==> src/rtl/muxn_seq.sv <==
// muxn_seq: N-to-1, WIDTH-bit multiplexer with a registered output and an
// internal selection sequencer (direct select, masked round-robin, hold).
// Optional switch counter output sw_cnt is built when MUXN_SEQ_SWCNT_EN is
// defined; without it the port and counter are absent.
module muxn_seq #(
    parameter int WIDTH = 8,
    parameter int N     = 4,
    localparam int SELW = $clog2(N)
) (
    input  logic                 clk,
    input  logic                 rst_n,
    input  logic [N*WIDTH-1:0]   d,
    input  logic [N-1:0]         en_mask,
    input  logic [1:0]           mode,
    input  logic [SELW-1:0]      sel_in,
    input  logic                 advance,
    output logic [WIDTH-1:0]     z,
    output logic                 z_valid,
    output logic [SELW-1:0]      sel_cur
`ifdef MUXN_SEQ_SWCNT_EN
    ,
    output logic [15:0]          sw_cnt
`endif
);

    localparam logic [1:0] MODE_DIRECT = 2'b00;
    localparam logic [1:0] MODE_RR     = 2'b01;

    logic [SELW-1:0] rr_sel;
    logic [SELW-1:0] sel_next;
    logic            sel_in_ok;
    logic            kill_valid;
    logic            valid_next;

    // Round-robin search: first enabled channel after sel_cur, wrapping mod N.
    // If nothing else is enabled the selection stays put.
    always_comb begin
        rr_sel = sel_cur;
        for (int k = N - 1; k >= 1; k--) begin
            int idx;
            idx = int'(sel_cur) + k;
            if (idx >= N) begin
                idx = idx - N;
            end
            // Walking from the farthest candidate down leaves the nearest one.
            if (en_mask[idx]) begin
                rr_sel = SELW'(idx);
            end
        end
    end

    // Next selection and validity for the current mode.
    always_comb begin
        sel_next   = sel_cur;
        kill_valid = 1'b0;
        sel_in_ok  = (int'(sel_in) < N);
        case (mode)
            MODE_DIRECT: begin
                if (sel_in_ok) begin
                    sel_next = sel_in;
                end else begin
                    kill_valid = 1'b1;
                end
            end
            MODE_RR: begin
                if (advance) begin
                    sel_next = rr_sel;
                end
            end
            default: begin
                sel_next = sel_cur;
            end
        endcase
        // An empty mask never marks sel_cur enabled, so validity drops here too.
        valid_next = en_mask[sel_next] & ~kill_valid;
    end

    // Output and selection registers; data is resampled every cycle.
    always_ff @(posedge clk) begin
        if (!rst_n) begin
            sel_cur <= '0;
            z       <= '0;
            z_valid <= 1'b0;
        end else begin
            sel_cur <= sel_next;
            z       <= d[int'(sel_next)*WIDTH +: WIDTH];
            z_valid <= valid_next;
        end
    end

`ifdef MUXN_SEQ_SWCNT_EN
    // Saturating count of edges where the selection moves.
    always_ff @(posedge clk) begin
        if (!rst_n) begin
            sw_cnt <= '0;
        end else if ((sel_next != sel_cur) && (sw_cnt != 16'hFFFF)) begin
            sw_cnt <= sw_cnt + 16'd1;
        end
    end
`endif

endmodule

==> config.mk <==
export PLATFORM = ihp-sg13g2
export DESIGN_NAME = muxn_seq
export DESIGN_NICKNAME = d
export VERILOG_FILES = /design/src/rtl/muxn_seq.sv
export SDC_FILE = /design/constraint.sdc
export NUM_CORES = 1
export LEC_CHECK = 0
export BUFFER_PORTS_ARGS = -buffer_cell sg13g2_buf_2
export CORE_AREA = 18 18 81 84
export CTS_CLUSTER_SIZE = 5
export DETAILED_ROUTE_END_ITERATION = 16
export DIE_AREA = 0 0 99 102
export PLACE_DENSITY = 0.64
export SLEW_MARGIN = 20
export SYNTH_ARGS = -nofsm -noshare
export SYNTH_HDL_FRONTEND = slang
export SYNTH_SLANG_ARGS = --single-unit
==> constraint.sdc <==
create_clock -name clk -period 2.7 [get_ports clk]
set_input_delay 0 -clock clk [delete_from_list [all_inputs] [get_ports clk]]
set_output_delay 0 -clock clk [all_outputs]
set_load 0.01 [all_outputs]
==> key figures <==
Synth
  – Largest cells by area after synthesis: dfrbpq_1 (38%), mux2_1 (12%), a21o_1 (8.1%), a21oi_1 (7.7%), nand2b_1 (7.7%)
  – Cell variety after synth: 24
  – Compound-Gate Fraction of Synth Area: 0.2228
  – Cell accounting for the most synthesized area: dfrbpq_1
  – Post-synthesis instance total: 91
  – XOR/XNOR share of the synthesized area: 0
  – Synthesized flop and latch total: 11
  – Top cell type's share of synthesized area: 0.3803
  – Synth Area per Inst: 15.57 um^2
  – Register area share after synthesis: 0.3803
  – Synth warnings: 1
  – Main combinational cell family by area after synthesis: compound AO/OA/AOI/OAI gates
  – Multiplexer area fraction after synthesis: 0.1152
  – Synthesized-area fraction occupied by and/or/nand/nor cells: 0.2177
  – Cell Area, Synth: 1417 um^2

Route
  – Routed wire length: 3499 um
  – Vias/cell: 4.846
  – Post-route DRC: 0
  – Avg WL per Cell: 21.60 um
  – Via count: 785
  – Initial drt markers: 31
  – 1st-pass router iterations: 4
  – Antenna viol nets, final: 0

STA
  – Clock Skews: between 0.004 and 0.005 ns
  – Slew at the pin closest to its max-slew limit: 0.2799 ns
  – Endpoints failing setup: 0
  – Achievable Freq: 678.1 MHz
  – Post-route minimum period: ~1.5 ns
  – Final Hold Fails: 0
  – Max-slew violations: 0
  – RSZ-0062 raised after global routing: no
  – Final period util: 0.5462
  – Max-fanout violation count: 0
  – Setup WS post-layout: 1.225 ns
  – Sum Neg Setup Slack: 0 ns
  – Normalized max-slew margin: 0.8884

Cells and area
  – Nets: 206
  – Area Overhead vs Synth: 41.74%
  – Ant. Diodes: 0
  – Final instance area: 2009 um^2
  – Most common cell after layout, fill and taps aside: buf_2
  – Area occupied by multi-input gates: ~790 um^2
  – Finished Layout Cells: 162
  – FF+latch area: 538.9 um^2
  – FILL cells: 253
  – Most frequent cells in the layout: buf_2 (56), nand2b_1 (12), a21oi_1 (12), nand2_1 (12)
  – Share of post-route cells with drive strength above 1: 0.3951

Status
  – Status: finished clean

Power
  – Power Total: 407.9 uW
  – Switching power: 85.36 uW
  – Seq pwr share: 0.600
  – Worst IR Drop VDD: 1.207 mV
  – Power per cell area: roughly 200 nW/um^2
  – Switching Fraction: 0.2093
  – Lkg Pwr: 134.3 nW
  – Internal: 322.4 uW
  – Logic gate share of total power: 0.255
  – Clock Power Share: 0.146

Clock network
  – CTS tree: built
  – Clk buf depth: 2
  – H-tree depth: 1
  – Clock Pin Slew Worst Setup and Hold Paths: 0.07 ns
  – CTS Buf Count: 3
  – Root buffer cell: buf_2
  – Worst-skew pair later-pin latency: 0.17 ns
  – Postcts setup bufs: 0
  – Clock Sinks: 11

Hold path
  – Worst Hold Class: primary input to flip-flop

Global routing
  – Vias in the first global route: 840
  – Overflow left after global routing: 0
  – All-layer global routing usage: 0.04829
  – Initial antenna violation count: 0
  – Largest net degree at the start of global routing: 9
  – Global-route wire length before repair: 5270 um

Place
  – Final HPWL DP: 2999 um
  – Pre-CTS setup slack: 1.246 ns
  – Placed insts: between 150 and 200
  – RePlAce Congestion: 0.5313
  – Placed cell area: 1960 um^2
  – Input/output buffers: 53

Run
  – # Max-Cap Violations: 0

Worst setup path
  – Crit path largest cell delay: 0.26 ns
  – CP startpoint kind: flip-flop
  – Nature of the critical path endpoint: flip-flop
  – CP required: around 2.8 ns
  – Delay-heaviest family, CP: buffers and inverters
  – Crit path max fanout: 8
  – Slowest CP cell: dfrbpq_1
  – Cell mode on critical path: buf_1
  – WP data arrival: 1.53 ns
  – Bufs and invs on worst path: 2
  – Cell-by-cell trace of the critical path: nand2b_1 > a21o_2 > a21oi_2 > nor3_2 > buf_1 > buf_1 > mux2_1 > a21o_1
  – Critical path class: flip-flop to flip-flop

Floorplanning
  – Initial Util: 0.3534
  – Die area: a little over 10000 um^2
  – CORE AREA: 4010 um^2
  – DIE WIDTH: 99 um
  – Core Rows: 17
  – Die height: 102 um
  – N_taps: 0
  – Num ports: 54
per-stage QoR:
stage | hold slack, ns | util
floorplan | 0.08950 | -
global placement | 0.1800 | 0.4887
detailed placement | 0.1761 | 0.4887
CTS | 0.06212 | 0.5009
global route | 0.06476 | 0.5009
finish | 0.07059 | 0.5009
final cells by class:
cell class | count | share of cell area
clock inverter | 1 | 0.002710
tie | 11 | 0.03975
sequential | 11 | 0.2683
timing repair buffer | 60 | 0.2692
inverter | 5 | 0.01445
multi-input combinational | 71 | 0.3921
clock buffer | 3 | 0.01355
cells by family (layout without fill, tap and decap cells):
logic type             count (synthesis)  after routing
AND/OR/NAND/NOR                       34             34
AO/OA/AOI/OAI                         28             28
flip-flops                            11             11
multiplexers                           9              9
buffers and inverters                  8             69
other                                  1             11
power by group through the flow:
stage	sequential [mW]	combinational [mW]	clock, mW
global route	0.245	0.115	0.0712
floorplan	0.252	0.0593	0
global placement	0.249	0.102	0
finish	0.245	0.104	0.0594
detailed placement	0.249	0.104	0
CTS	0.244	0.105	0.0623
Yosys cell counts, drive strengths merged:
cell	count
a21o	10
a21oi	14
a221oi	2
a22oi	1
and2	1
buf	3
dfrbpq	11
inv	5
mux2	9
nand2	13
nand2b	12
nor2	2
nor2b	3
nor3	2
nor4	1
o21ai	1
tiehi	1
worst paths after layout:
path	startpoint	to	slack [ns]	depth (start not counted)
min reg2reg	sel_cur[1]$_SDFF_PN0_	z[1]$_SDFF_PN0_	0.61	5
min	d[1]	z[1]$_SDFF_PN0_	0.07	4
max reg2reg	sel_cur[1]$_SDFF_PN0_	z[2]$_SDFF_PN0_	1.23	8
max	sel_cur[1]$_SDFF_PN0_	z[2]$_SDFF_PN0_	1.23	8
tightest hold or removal path, cell delays in order:
cell and delay, ns:
buf_2 0.06, nand2_1 0.03, a21oi_1 0.05, a21o_1 0.07
layer usage:
layer / wire length, um / GRT usage / vias up
Metal5: 0 / 0 / -
Metal3: 1227 / 0.06243 / 10
Metal2: 2236 / 0.1387 / 322
Metal4: 35 / 0 / 0
Metal1: - / - / 453
flip-flops by register name (all words and copies together) (netlist names):
signal	flops
z	8
z_valid	1
sel_cur	2
timing repair:
| action | CTS | global route |
|---|---|---|
| endpoints found under the setup margin | 0 | 0 |
| hold buffers | 1 | 0 |
| resized for setup | 0 | 0 |
| endpoints found under the hold margin | 1 | 0 |
No activity file was read; power rests on OpenSTA's default activity.
